--- config.mk ---
export PLATFORM = asap7
export DESIGN_NAME = daq_scan_sequencer
export DESIGN_NICKNAME = d
export VERILOG_FILES = /design/src/rtl/daq_pkg.sv /design/src/rtl/daq_sync_fifo.sv /design/src/rtl/daq_scan_sequencer.sv
export SDC_FILE = /design/constraint.sdc
export NUM_CORES = 1
export LEC_CHECK = 0
export ABC_AREA = 1
export BUFFER_PORTS_ARGS = -buffer_cell BUFx4_ASAP7_75t_R
export CAP_MARGIN = 25
export CORE_MARGIN = 2
export CORE_UTILIZATION = 50
export CORNER = BC
export DETAILED_ROUTE_END_ITERATION = 10
export GPL_TIMING_DRIVEN = 0
export PLACE_DENSITY = 0.69
export SKIP_LAST_GASP = 1
export SLEW_MARGIN = 20
export SYNTH_ARGS = -nofsm -noshare
export SYNTH_HDL_FRONTEND = slang
export SYNTH_SLANG_ARGS = --single-unit
--- constraint.sdc ---
# times in ps, capacitances in fF
create_clock -name wb_clk -period 632 [get_ports wb_clk]
set_input_delay 94.8 -clock wb_clk [delete_from_list [all_inputs] [get_ports wb_clk]]
set_output_delay 94.8 -clock wb_clk [all_outputs]
set_load 0.5 [all_outputs]
--- src/rtl/daq_pkg.sv ---
// Shared definitions for the DAQ scan sequencer: FSM encoding, watchdog
// limit and status bit positions.
package daq_pkg;

    typedef enum logic [2:0] {
        ST_IDLE      = 3'd0,
        ST_ISSUE     = 3'd1,
        ST_WAIT_ACT  = 3'd2,
        ST_WAIT_DONE = 3'd3,
        ST_STORE     = 3'd4,
        ST_NEXT      = 3'd5
    } seq_state_t;

    localparam int WDOG_LIMIT = 256;
    localparam int WDOG_W     = $clog2(WDOG_LIMIT);

    localparam int STAT_W        = 3;
    localparam int STAT_OVERFLOW = 0;
    localparam int STAT_OVERRUN  = 1;
    localparam int STAT_TIMEOUT  = 2;

    // A programmed period of zero behaves as a one-cycle period.
    function automatic logic [15:0] eff_period(input logic [15:0] p);
        return (p == 16'd0) ? 16'd1 : p;
    endfunction

endpackage

--- src/rtl/daq_sync_fifo.sv ---
// Single-clock first-word-fall-through FIFO holding scan results.
// Supports simultaneous push and pop while full.
module daq_sync_fifo #(
    parameter int WIDTH = 35,
    parameter int DEPTH = 16
) (
    input  logic                     clk,
    input  logic                     rst_n,
    input  logic                     push,
    input  logic                     pop,
    input  logic [WIDTH-1:0]         wdata,
    output logic [WIDTH-1:0]         rdata,
    output logic                     empty,
    output logic                     full,
    output logic [$clog2(DEPTH):0]   count,
    output logic                     overflow
);

    localparam int PW = $clog2(DEPTH);

    logic [WIDTH-1:0] r_mem [DEPTH];
    logic [PW-1:0]    r_wr_ptr;
    logic [PW-1:0]    r_rd_ptr;
    logic [PW:0]      r_count;
    logic             w_do_push;
    logic             w_do_pop;

    assign empty    = (r_count == '0);
    assign full     = (r_count == (PW+1)'(DEPTH));
    assign count    = r_count;
    assign rdata    = r_mem[r_rd_ptr];

    // When full, a same-cycle pop frees the slot the push lands in.
    assign w_do_pop  = pop && !empty;
    assign w_do_push = push && (!full || pop);
    assign overflow  = push && full && !pop;

    always_ff @(posedge clk) begin
        if (w_do_push)
            r_mem[r_wr_ptr] <= wdata;
    end

    always_ff @(posedge clk or negedge rst_n) begin
        if (!rst_n) begin
            r_wr_ptr <= '0;
            r_rd_ptr <= '0;
            r_count  <= '0;
        end else begin
            if (w_do_push)
                r_wr_ptr <= r_wr_ptr + PW'(1);
            if (w_do_pop)
                r_rd_ptr <= r_rd_ptr + PW'(1);
            if (w_do_push && !w_do_pop)
                r_count <= r_count + (PW+1)'(1);
            else if (w_do_pop && !w_do_push)
                r_count <= r_count - (PW+1)'(1);
        end
    end

endmodule

--- src/rtl/daq_scan_sequencer.sv ---
// Periodic multi-channel read sequencer: issues one read per channel to a
// DAQ master on every scan tick and queues {channel, data} results.
module daq_scan_sequencer #(
    parameter int aw         = 32,
    parameter int dw         = 32,
    parameter int FIFO_DEPTH = 16
) (
    input  logic                          wb_clk,
    input  logic                          wb_rst,
    input  logic                          enable,
    input  logic [15:0]                   period,
    input  logic [aw-1:0]                 base_address,
    input  logic [2:0]                    num_ch,
    output logic                          start,
    output logic [aw-1:0]                 address,
    output logic [3:0]                    selection,
    output logic                          write,
    output logic [dw-1:0]                 data_wr,
    input  logic [dw-1:0]                 data_rd,
    input  logic                          active,
    input  logic                          fifo_pop,
    output logic [dw-1:0]                 fifo_data,
    output logic [2:0]                    fifo_ch,
    output logic                          fifo_empty,
    output logic                          fifo_full,
    output logic [$clog2(FIFO_DEPTH):0]   fifo_count,
    output logic [2:0]                    status,
    input  logic                          status_clr
);

    import daq_pkg::*;

    seq_state_t        r_state;
    logic [15:0]       r_timer;
    logic [2:0]        r_ch;
    logic [2:0]        r_nch;
    logic [aw-1:0]     r_base;
    logic [WDOG_W-1:0] r_wdog;
    logic              r_start;
    logic [aw-1:0]     r_address;
    logic [3:0]        r_sel;
    logic              r_push;
    logic [dw+2:0]     r_push_data;
    logic [STAT_W-1:0] r_status;

    logic [15:0]       w_period;
    logic              w_tick;
    logic              w_wd_exp;
    logic              w_timeout;
    logic              w_overrun;
    logic              w_overflow;
    logic [2:0]        w_ch_next;
    logic [aw-1:0]     w_next_addr;
    logic [STAT_W-1:0] w_set;
    logic [dw+2:0]     w_fifo_rdata;

    assign w_period    = eff_period(period);
    assign w_tick      = enable && (r_timer >= (w_period - 16'd1));
    assign w_wd_exp    = (r_wdog == WDOG_W'(WDOG_LIMIT - 1));
    assign w_timeout   = w_wd_exp && (((r_state == ST_WAIT_ACT) && !active) ||
                                      ((r_state == ST_WAIT_DONE) && active));
    assign w_overrun   = w_tick && (r_state != ST_IDLE);
    assign w_ch_next   = r_ch + 3'd1;
    assign w_next_addr = r_base + (aw'(w_ch_next) << 2);

    assign start     = r_start;
    assign address   = r_address;
    assign selection = r_sel;
    assign write     = 1'b0;
    assign data_wr   = '0;
    assign status    = r_status;
    assign fifo_ch   = w_fifo_rdata[dw+2:dw];
    assign fifo_data = w_fifo_rdata[dw-1:0];

    always_ff @(posedge wb_clk or negedge wb_rst) begin
        if (!wb_rst)
            r_timer <= 16'd0;
        else if (!enable || w_tick)
            r_timer <= 16'd0;
        else
            r_timer <= r_timer + 16'd1;
    end

    // One watchdog budget covers both the wait-for-busy and wait-for-done phases.
    always_ff @(posedge wb_clk or negedge wb_rst) begin
        if (!wb_rst) begin
            r_state   <= ST_IDLE;
            r_ch      <= 3'd0;
            r_wdog    <= '0;
            r_start   <= 1'b0;
            r_address <= '0;
            r_sel     <= 4'h0;
            r_push    <= 1'b0;
        end else begin
            r_start <= 1'b0;
            r_push  <= 1'b0;
            case (r_state)
                ST_IDLE: begin
                    if (w_tick) begin
                        r_state   <= ST_ISSUE;
                        r_ch      <= 3'd0;
                        r_start   <= 1'b1;
                        r_address <= base_address;
                        r_sel     <= 4'hF;
                    end
                end
                ST_ISSUE: begin
                    r_state <= ST_WAIT_ACT;
                    r_wdog  <= '0;
                end
                ST_WAIT_ACT: begin
                    if (w_timeout) begin
                        r_state <= ST_IDLE;
                        r_sel   <= 4'h0;
                    end else begin
                        r_wdog <= r_wdog + WDOG_W'(1);
                        if (active)
                            r_state <= ST_WAIT_DONE;
                    end
                end
                ST_WAIT_DONE: begin
                    if (w_timeout) begin
                        r_state <= ST_IDLE;
                        r_sel   <= 4'h0;
                    end else begin
                        r_wdog <= r_wdog + WDOG_W'(1);
                        if (!active) begin
                            r_state <= ST_STORE;
                            r_push  <= 1'b1;
                            r_sel   <= 4'h0;
                        end
                    end
                end
                ST_STORE: begin
                    r_state <= ST_NEXT;
                end
                ST_NEXT: begin
                    if ((r_ch < r_nch) && enable) begin
                        r_state   <= ST_ISSUE;
                        r_ch      <= w_ch_next;
                        r_start   <= 1'b1;
                        r_address <= w_next_addr;
                        r_sel     <= 4'hF;
                    end else begin
                        r_state <= ST_IDLE;
                    end
                end
                default: r_state <= ST_IDLE;
            endcase
        end
    end

    // Scan configuration is frozen at scan start; read data is taken as done is seen.
    always_ff @(posedge wb_clk) begin
        if ((r_state == ST_IDLE) && w_tick) begin
            r_base <= base_address;
            r_nch  <= num_ch;
        end
        if ((r_state == ST_WAIT_DONE) && !active)
            r_push_data <= {r_ch, data_rd};
    end

    always_comb begin
        w_set                = '0;
        w_set[STAT_TIMEOUT]  = w_timeout;
        w_set[STAT_OVERRUN]  = w_overrun;
        w_set[STAT_OVERFLOW] = w_overflow;
    end

    always_ff @(posedge wb_clk or negedge wb_rst) begin
        if (!wb_rst)
            r_status <= '0;
        else if (status_clr)
            r_status <= '0;
        else
            r_status <= r_status | w_set;
    end

    daq_sync_fifo #(
        .WIDTH (dw + 3),
        .DEPTH (FIFO_DEPTH)
    ) u_fifo (
        .clk      (wb_clk),
        .rst_n    (wb_rst),
        .push     (r_push),
        .pop      (fifo_pop),
        .wdata    (r_push_data),
        .rdata    (w_fifo_rdata),
        .empty    (fifo_empty),
        .full     (fifo_full),
        .count    (fifo_count),
        .overflow (w_overflow)
    );

endmodule

==> flow_summary.toml, run 1 <==
[status]
outcome = "complete, no violations"

[global_routing]
grt_pass1_vias = 31900
grt_first_pass_wirelength_mm = 21.2
gr-total-overflow = 0
grt_usage_pct = 13.9
grt_max_degree = 82

[layout]
final_nets = 4237
drive_gt1_share_pct = 37.8
multi_input_area_um2 = 254
antenna_cells = 0
fillers = 5366
stdcell_count = 4463
areaGrowthSynthToFinish_pct = 9.36
fin_area_um2 = 549
finish.utilization_pct = 55.5
regArea_um2 = 214

[pwr]
power_frac_clock_pct = 16.7
swShare_pct = 37.0
p_seq_share_pct = 33.8
p_sw_mw = 2.91
p_comb_share_pct = 49.4
ir_worst_vdd_mv = 5.35
intPower_mw = 4.95
finalPower_mw = 7.85
power.density_nw_per_um2 = 14300
p_leak_nw = 357

[routing]
ant_nets = 0
viasPerCell = 8.35
wl_per_cell_um = 3.43
wl_m2_mm = 5.22
vias = 37300
m3WireLength_mm = 7.42
drc = 0
drt_iter0_drc = 722
drt-pass1-iter-count = 4
totalWireLength_mm = 15.3
m4WireLength_mm = 2.08

[worst_setup_path]
crit_end = "fifo_data[16]"
r2r_cells = 18
startpoint = "u_fifo.r_rd_ptr[0]"
cp_max_fo = 10
rr_startpoint = "r_ch[0]"
rrSetupSlack_ps = 223
cp.required_ps = 537
arrival_ps = 367
r2r-end = "address[19]"
path_class = "reg -> out"
end_kind = "output port"
startpoint_type = "flop"

[placement]
portBuffers = 168
placed_cells = 4396
hpwl_mm = 10.6
pre_cts_ws_ps = 172
dpl-instance-area_um2 = 532
gp_congestion = 0.623

[timing]
worstMarginPinSlew_ps = 202
finalSetupViolCount = 0
fin_tns_setup_ps = 0
timing.hold.ws_ps = 25.1
hold_viol_final = 0
relSlewSlack_pct = 36.8
period_needed_ps = 462
drv_slew = 0
finalCritPeriodShare_pct = 73.0
skew_ps = 10.1
rsz0062_at_grt = "no"
worst_slack_ps = 170
fmax_ghz = 2.17

[clocking]
root_buffer = "BUFx8"
clockBufferDepth = 3
cts_hold_buf = 0
htree_levels = 2
clk_pin_slew_ps = 15
clock_latency_ps = 79
cts_setup_buffers = 0
post_cts_resized = 0
cts.sinks = 711
numCtsBuffers = 38
cts_tree = "done"

[logic_synthesis]
ys_ff_latch = 711
syn_inst = 3825
synth.avg_cell_area_um2 = 0.131
synth.distinct_cells = 42
ys_seq_area_share_pct = 42.7
yosysWarnings = 1
synth_ff_type = "DFFHQNx1"
netlist_area_um2 = 502
async_flop_share_pct = 11.4

[hold_path]
hp-class = "in -> reg"
min_from = "status_clr"

[floorplan]
rows = 116
initial_utilization_pct = 50.7
die_y_um = 35.7
die_x_um = 35.7
io-pin-count = 204
core_area_um2 = 989
die_area_um2 = 1270

[flow_run]
maxCapViolations = 0
-- registers in the layout, summed over array words and instances, names as in the netlist, 4 cells and up --
| signal | flops |
|---|---|
| address | 32 |
| r_base | 32 |
| r_push_data | 35 |
| r_timer | 16 |
| r_wdog | 8 |
| u_fifo.count | 5 |
| u_fifo.r_mem | 560 |
| u_fifo.r_rd_ptr | 4 |
| u_fifo.r_wr_ptr | 4 |
-- critical path, stage by stage (launching register included) --
cell and delay, ps:
DFFASRHQNx1 39, BUFx2 23, INVx1 22, NOR2x1 11, INVx1 14, BUFx2 26
BUFx2 37, OA21x2 24, OA211x2 27, AO21x1 19, OAI21x1 15, BUFx4 25
-- how the worst min path moves through the flow --
stage | cells after the start | endpoint | slack [ps]
3_5_place_dp | 1 | status[0] | 40
6_report | 2 | status[0] | 25
5_1_grt | 2 | status[0] | 23
4_1_cts | 2 | status[0] | 22
2_1_floorplan | 1 | status[0] | 38
3_3_place_gp | 1 | status[0] | 40
-- placed cells by master, fill, tap and decap left out, drive strengths merged --
| cell type | instances |
|---|---|
| OA21 | 866 |
| NAND2 | 743 |
| DFFHQN | 630 |
| BUF | 549 |
| AO21 | 429 |
| INV | 227 |
| NOR2 | 130 |
| OAI21 | 96 |
| DFFASRHQN | 81 |
| TIEHI | 81 |
| AND3 | 48 |
| AND2 | 47 |
| NAND3 | 46 |
| AOI21 | 42 |
| XOR2 | 42 |
| TIELO | 33 |
| AO221 | 21 |
| OA211 | 17 |
| AO32 | 10 |
| NOR3 | 6 |
| XNOR2 | 4 |
| AO22 | 3 |
| FA | 3 |
| AOI211 | 2 |
| AND4 | 2 |
| OR3 | 2 |
| OR5 | 2 |
| CKINVDC | 2 |
| OR4 | 1 |
| AO31 | 1 |
| OR2 | 1 |
| AOI22 | 1 |
| MAJ | 1 |
| OAI22 | 1 |
| AND5 | 1 |
| OA22 | 1 |
-- power by group through the flow --
stage / sequential [mW] / clock [mW] / combinational [mW]
2_1_floorplan: 2.69 / 0 / 2.91
3_3_place_gp: 2.72 / 0 / 3.81
3_5_place_dp: 2.72 / 0 / 3.83
4_1_cts: 2.66 / 1.31 / 3.84
5_1_grt: 2.68 / 1.35 / 3.98
6_report: 2.66 / 1.31 / 3.88
-- cells in the mapped netlist, types with 3 or more instances --
library cell	number	area [um2]
OAI21x1	96	11.2
NAND2x2	32	4.67
AND3x1	48	4.20
AO32x1	10	1.17
OA21x2	866	88.4
NOR2x1	126	11.0
BUFx6f	3	0.437
AND2x2	47	4.11
AO22x1	3	0.394
DFFASRHQNx1	81	30.7
NAND3x1	46	7.38
XOR2x2	41	6.58
FAx1	3	0.612
OA211x2	17	1.98
DFFHQNx1	630	184
BUFx3	5	0.437
AOI21x1	42	4.90
AO21x1	429	37.5
BUFx2	315	23.0
NOR3x1	6	0.962
NOR2x2	4	0.583
XNOR2x2	4	0.642
AO221x1	21	3.06
NAND2x1	711	62.2
INVx1	217	9.49
-- logic make-up after synthesis --
group | count (synthesis) | share of synthesized area, %
XOR/XNOR | 46 | 1.47
AND/OR/NAND/NOR | 1029 | 19.1
buffers and inverters | 543 | 6.69
AO/OA/AOI/OAI | 1490 | 29.8
adder cells (fa/ha/maj) | 4 | 0.148
flip-flops | 711 | 42.7
other | 2 | 0.0174
-- layer usage --
layer | vias up | part of all wire, % | global-route usage [%]
M5 | 19 | 3.8 | 3.24
M1 | 13200 | - | -
M6 | 0 | 0.11 | 0
M2 | 20800 | 34 | 30.8
M7 | - | 0 | 0
M3 | 2835 | 48 | 28.8
M4 | 409 | 14 | 4.88
-- layout make-up --
cell class                 instances  area share, %
buffer                           324           4.36
multi-input combinational       2569           46.2
tie                              114          0.909
sequential                       711           39.1
timing repair buffer             168           3.12
clock inverter                    10          0.258
inverter                         219           1.75
tap                              291           1.55
clock buffer                      57           2.74
Power figures use the tool's default switching activity.
==> run 2: changes to the inputs <==
ABC_AREA = 0   (was 1)
PLACE_DENSITY = 0.72   (was 0.69)
clock period = 400 ps   (was 632 ps; I/O delays follow)
==> flow_summary.toml, run 2 <==
[status]
outcome = "finished, violations left"
violations = "hold timing"

[timing]
timing.hold.ws_ps = -2.18
fin_tns_setup_ps = 0
worstMarginPinSlew_ps = 237
drv_slew = 0
finalCritPeriodShare_pct = 98.2
worst_slack_ps = 7.27
period_needed_ps = 393
skew_ps = 9.71
relSlewSlack_pct = 25.8
fmax_ghz = 2.55
hold_viol_final = 6
rsz0062_at_grt = "yes"
finalSetupViolCount = 0

[flow_run]
maxCapViolations = 0

[worst_setup_path]
path_class = "reg -> out"
slowest_stage = "BUFx2"
end_kind = "output port"
startpoint_type = "flop"
cp.required_ps = 340
cp_max_fo = 10
cp_common_cell = "BUFx2"
path_buf_inv = 4
arrival_ps = 333
cpPeakStageDelay_ps = 40
crit_chain = "BUFx2, BUFx2, BUFx2, NAND2x1, OA211x2, OR3x1, AND3x1, AO21x1, BUFx4"
critPathTopFamily = "buffers and inverters"

[layout]
multi_input_area_um2 = 257
largest_reg_flops = 560
regArea_um2 = 214
largest_register = "u_fifo.r_mem"
stdcell_count = 4731
finish.utilization_pct = 55.5
reg_top3 = "u_fifo.r_mem: 560 flops, r_push_data: 35 flops"
drive_gt1_share_pct = 39.5
final_nets = 4498
fin_area_um2 = 568
final_common_cell = "DFFHQNx1"
antenna_cells = 0
areaGrowthSynthToFinish_pct = 9.71
fillers = 5456
final_cell_mix = "DFFHQNx1 (630), NAND2x1 (565), BUFx2 (417)"

[clocking]
clock_latency_ps = 79
clockBufferDepth = 3
htree_levels = 2
cts_tree = "done"
clk_pin_slew_ps = 17
root_buffer = "BUFx8"
numCtsBuffers = 39
cts.sinks = 711

[global_routing]
grt_pass1_vias = 33000
grt_usage_pct = 13.3
grt_max_degree = 82
gr-total-overflow = 0
grt_first_pass_wirelength_mm = 21.2

[routing]
drc = 0
drt-pass1-iter-count = 6
wl_per_cell_um = 3.17
totalWireLength_mm = 15.0
ant_nets = 0
drt_iter0_drc = 924
vias = 38500
viasPerCell = 8.13

[logic_synthesis]
syn_inst = 4046
synth.distinct_cells = 42
async_flop_share_pct = 11.4
yosysTopAreaCell = "DFFHQNx1"
synth_most_common_cell = "DFFHQNx1"
ys_seq_area_share_pct = 41.4
ys_ff_latch = 711
synth.avg_cell_area_um2 = 0.128
synthDominantCellAreaShare_pct = 35.5
netlist_area_um2 = 518
synth_ff_type = "DFFHQNx1"
yosysWarnings = 1
synthTopCellsByArea = "DFFHQNx1 (35%), NAND2x1 (9.5%), OA21x2 (7.2%), AOI21x1 (6.8%), DFFASRHQNx1 (5.9%)"
synth_common_cells = "DFFHQNx1 (630), NAND2x1 (565), INVx1 (388), BUFx2 (383), OA21x2 (368)"

[placement]
portBuffers = 167
gp_congestion = 0.626
hpwl_mm = 10.6
placed_cells = 4621
pre_cts_ws_ps = -31.1
dpl-instance-area_um2 = 549

[pwr]
power.density_nw_per_um2 = 23300
finalPower_mw = 13.3
ir_worst_vdd_mv = 10.8
p_leak_nw = 380

[floorplan]
die_y_um = 36.2
die_area_um2 = 1310
io-pin-count = 204
rows = 118
core_area_um2 = 1020
die_x_um = 36.2
initial_utilization_pct = 50.6

[hold_path]
hp-class = "in -> async"
## run 2: per-layer routing
layer | GRT usage [%] | part of all wire [%] | wire [um] | vias to the layer above
M1 | - | - | - | 13900
M2 | 30.7 | 35 | 5250 | 21200
M3 | 26.7 | 47 | 7100 | 3073
M4 | 4.98 | 15 | 2230 | 319
M5 | 2.24 | 2.7 | 403 | 4
M6 | 0 | 0.0067 | 1 | 0
M7 | 0 | 0 | 0 | -
## run 2: cell type report
cell class / count / area share [%]
Buffer: 396 / 5.22
Tap cell: 296 / 1.52
Inverter: 388 / 2.99
Tie cell: 114 / 0.877
Multi-Input combinational cell: 2549 / 45.2
Sequential cell: 711 / 37.7
Clock inverter: 12 / 0.177
Clock buffer: 58 / 2.75
Timing Repair Buffer: 207 / 3.52
## run 2: timing repair
| item | 4_1_cts | 5_1_grt |
|---|---|---|
| gates resized for setup | 0 | 8 |
| setup endpoints to repair | 4 | 7 |
| pin swaps | 2 | 1 |
| setup buffers | 4 | 1 |
| hold buffers | 35 | 0 |
| endpoints found under the hold margin | 35 | 0 |
## run 2: logic make-up after synthesis
family	after synthesis	synth area share [%]
adder cells (fa/ha/maj)	7	0.220
other	2	0.0169
flip-flops	711	41.4
AO/OA/AOI/OAI	1221	26.2
AND/OR/NAND/NOR	1283	22.0
buffers and inverters	784	8.98
XOR/XNOR	38	1.18
## run 2: worst paths after layout
path,from,to,slack [ps],cells after the start
max in group asynchronous,wb_rst,r_timer[2],325,1
hold / removal,wb_rst,address[11],-2,1
setup / recovery,u_fifo.r_rd_ptr[0],fifo_data[6],7,9
min in group wb_clk,base_address[31],r_base[31],9,3
setup reg to reg,r_ch[1],address[31],9,14
hold reg to reg,u_fifo.r_mem[9][32],u_fifo.r_mem[9][32],36,1
## run 2: power by group
part / internal (mW) / switching, mW
clock network: 1.11 / 1.01
registers: 4.28 / 0.482
logic: 3.06 / 3.33
==> run 3: changes to the inputs <==
CORE_UTILIZATION = 47   (was 50)
HOLD_SLACK_MARGIN = 10.0   (was not set)
PLACE_DENSITY = 0.68   (was 0.72)
==> flow_summary.toml, run 3 (synthesis gave the netlist of run 2 again) <==
[floorplan]
rows = 122
core_area_um2 = 1090
die_area_um2 = 1380
initial_utilization_pct = 47.5
io-pin-count = 204
die_x_um = 37.2
die_y_um = 37.2

[worst_setup_path]
path_buf_inv = 4
critPathTopFamily = "buffers and inverters"
slowest_stage = "BUFx2"
rr_startpoint = "r_ch[1]"
end_kind = "output port"
rrSetupSlack_ps = 7
cp_common_cell = "BUFx2"
cpPeakStageDelay_ps = 41
startpoint_type = "flop"
cp_max_fo = 10
crit_chain = "BUFx2, BUFx2, BUFx2, NAND2x1, OA211x2, OR3x1, AND3x1, AO21x1, BUFx4"
arrival_ps = 334
r2r_cells = 14
r2r-end = "address[31]"
path_class = "reg -> out"
cp.required_ps = 340

[timing]
period_needed_ps = 394
finalCritPeriodShare_pct = 98.4
hold_viol_final = 0
worstMarginPinSlew_ps = 89.0
rsz0062_at_grt = "yes"
timing.hold.ws_ps = 20.1
worst_slack_ps = 6.30
drv_slew = 0
fmax_ghz = 2.54
relSlewSlack_pct = 72.2
finalSetupViolCount = 0
skew_ps = 10.2

[global_routing]
grt_max_degree = 82
grt_usage_pct = 12.8
gr-total-overflow = 0
grt_pass1_vias = 33200
grt_first_pass_wirelength_mm = 21.4

[pwr]
ir_worst_vdd_mv = 9.38
p_leak_nw = 385
p_sw_mw = 4.83
p_comb_share_pct = 48.1
power.density_nw_per_um2 = 23200
p_seq_share_pct = 35.7
finalPower_mw = 13.4
power_frac_clock_pct = 16.2
intPower_mw = 8.52
swShare_pct = 36.2

[placement]
hpwl_mm = 10.8
portBuffers = 167
pre_cts_ws_ps = -30.0
gp_congestion = 0.612

[layout]
reg_top3 = "u_fifo.r_mem: 560 flops, r_push_data: 35 flops"
final_nets = 4573
finish.utilization_pct = 52.7
drive_gt1_share_pct = 40.5
final_common_cell = "DFFHQNx1"
largest_register = "u_fifo.r_mem"
largest_reg_flops = 560
antenna_cells = 0
areaGrowthSynthToFinish_pct = 11.0
final_cell_mix = "DFFHQNx1 (630), NAND2x1 (565), BUFx2 (487)"

[routing]
wl_per_cell_um = 3.19
viasPerCell = 8.14
drt_iter0_drc = 864
vias = 39200
wl_m2_mm = 5.65
m4WireLength_mm = 1.96
m3WireLength_mm = 7.33
drc = 0
drt-pass1-iter-count = 5
totalWireLength_mm = 15.3
ant_nets = 0

[clocking]
root_buffer = "BUFx8"
cts_tree = "done"
clockBufferDepth = 3
numCtsBuffers = 39
clock_latency_ps = 80
clk_pin_slew_ps = 21
htree_levels = 2
cts.sinks = 711

[status]
outcome = "complete, no violations"

[flow_run]
maxCapViolations = 0

[hold_path]
min_path_cells = 4
min_from = "data_rd[6]"
hp-class = "in -> reg"
hold_end = "r_push_data[6]"
-- run 3: cell types whose count changed in the layout (fill, tap and decap cells not counted), moves of 3 or more --
cell	previous run	this run
BUFx2	417	487
BUFx3	15	20
INVx3	8	3
BUFx12	4	8
INVx5	1	4
-- run 3: repair_timing --
item,4_1_cts,5_1_grt
gates resized for setup,1,10
pin swaps,2,2
hold buffers,105,2
setup buffers,5,2
hold endpoints to repair,91,27
setup endpoints to repair,5,10
-- run 3: cell type report --
cell class                 count  area [um2]
fill                        5782         515
multi-input combinational   2549         257
sequential                   711         214
buffer                       396        29.7
timing repair buffer         282        25.8
inverter                     388        17.0
clock buffer                  62        16.5
tap                          306        8.92
tie                          114        4.99
clock inverter                 7       0.627
-- run 3: worst max-delay path by stage --
stage	from	end	slack (ps)	cells after the start
6_report	u_fifo.r_rd_ptr[0]	fifo_data[0]	6	9
5_1_grt	r_ch[1]	address[31]	-3	14
4_1_cts	u_fifo.r_rd_ptr[0]	fifo_data[14]	0.9	9
3_5_place_dp	r_ch[0]	address[31]	-30	14
3_3_place_gp	r_ch[0]	address[31]	-28	14
2_1_floorplan	r_ch[0]	address[31]	0.8	14
-- run 3: metrics by stage --
stage / instances / TNS, ps / instance area [um2]
6_report: 4815 / 0 / 575
5_1_grt: 4815 / -3.88 / 575
4_1_cts: 4810 / 0 / 574
3_5_place_dp: 4631 / -321 / 549
3_3_place_gp: 4631 / -288 / 549
2_1_floorplan: 4158 / 0 / 523
-- run 3: power by group through the flow --
stage | registers, mW | clock network [mW] | logic [mW]
5_1_grt | 4.80 | 2.24 | 6.60
6_report | 4.76 | 2.17 | 6.43
3_5_place_dp | 4.86 | 0 | 6.30
2_1_floorplan | 4.81 | 0 | 4.96
3_3_place_gp | 4.85 | 0 | 6.28
4_1_cts | 4.77 | 2.17 | 6.34
-- run 3: tightest hold or removal path: cells and delay by family --
family | cells | cell delay, ps
buffers and inverters | 3 | 40
AO/OA/AOI/OAI | 1 | 14
-- run 3: metal layers --
layer,part of all wire [%],track usage [%]
M2,37,30.0
M3,48,26.1
M4,13,3.84
M5,2.6,2.03
M6,0.026,0
M7,0,0
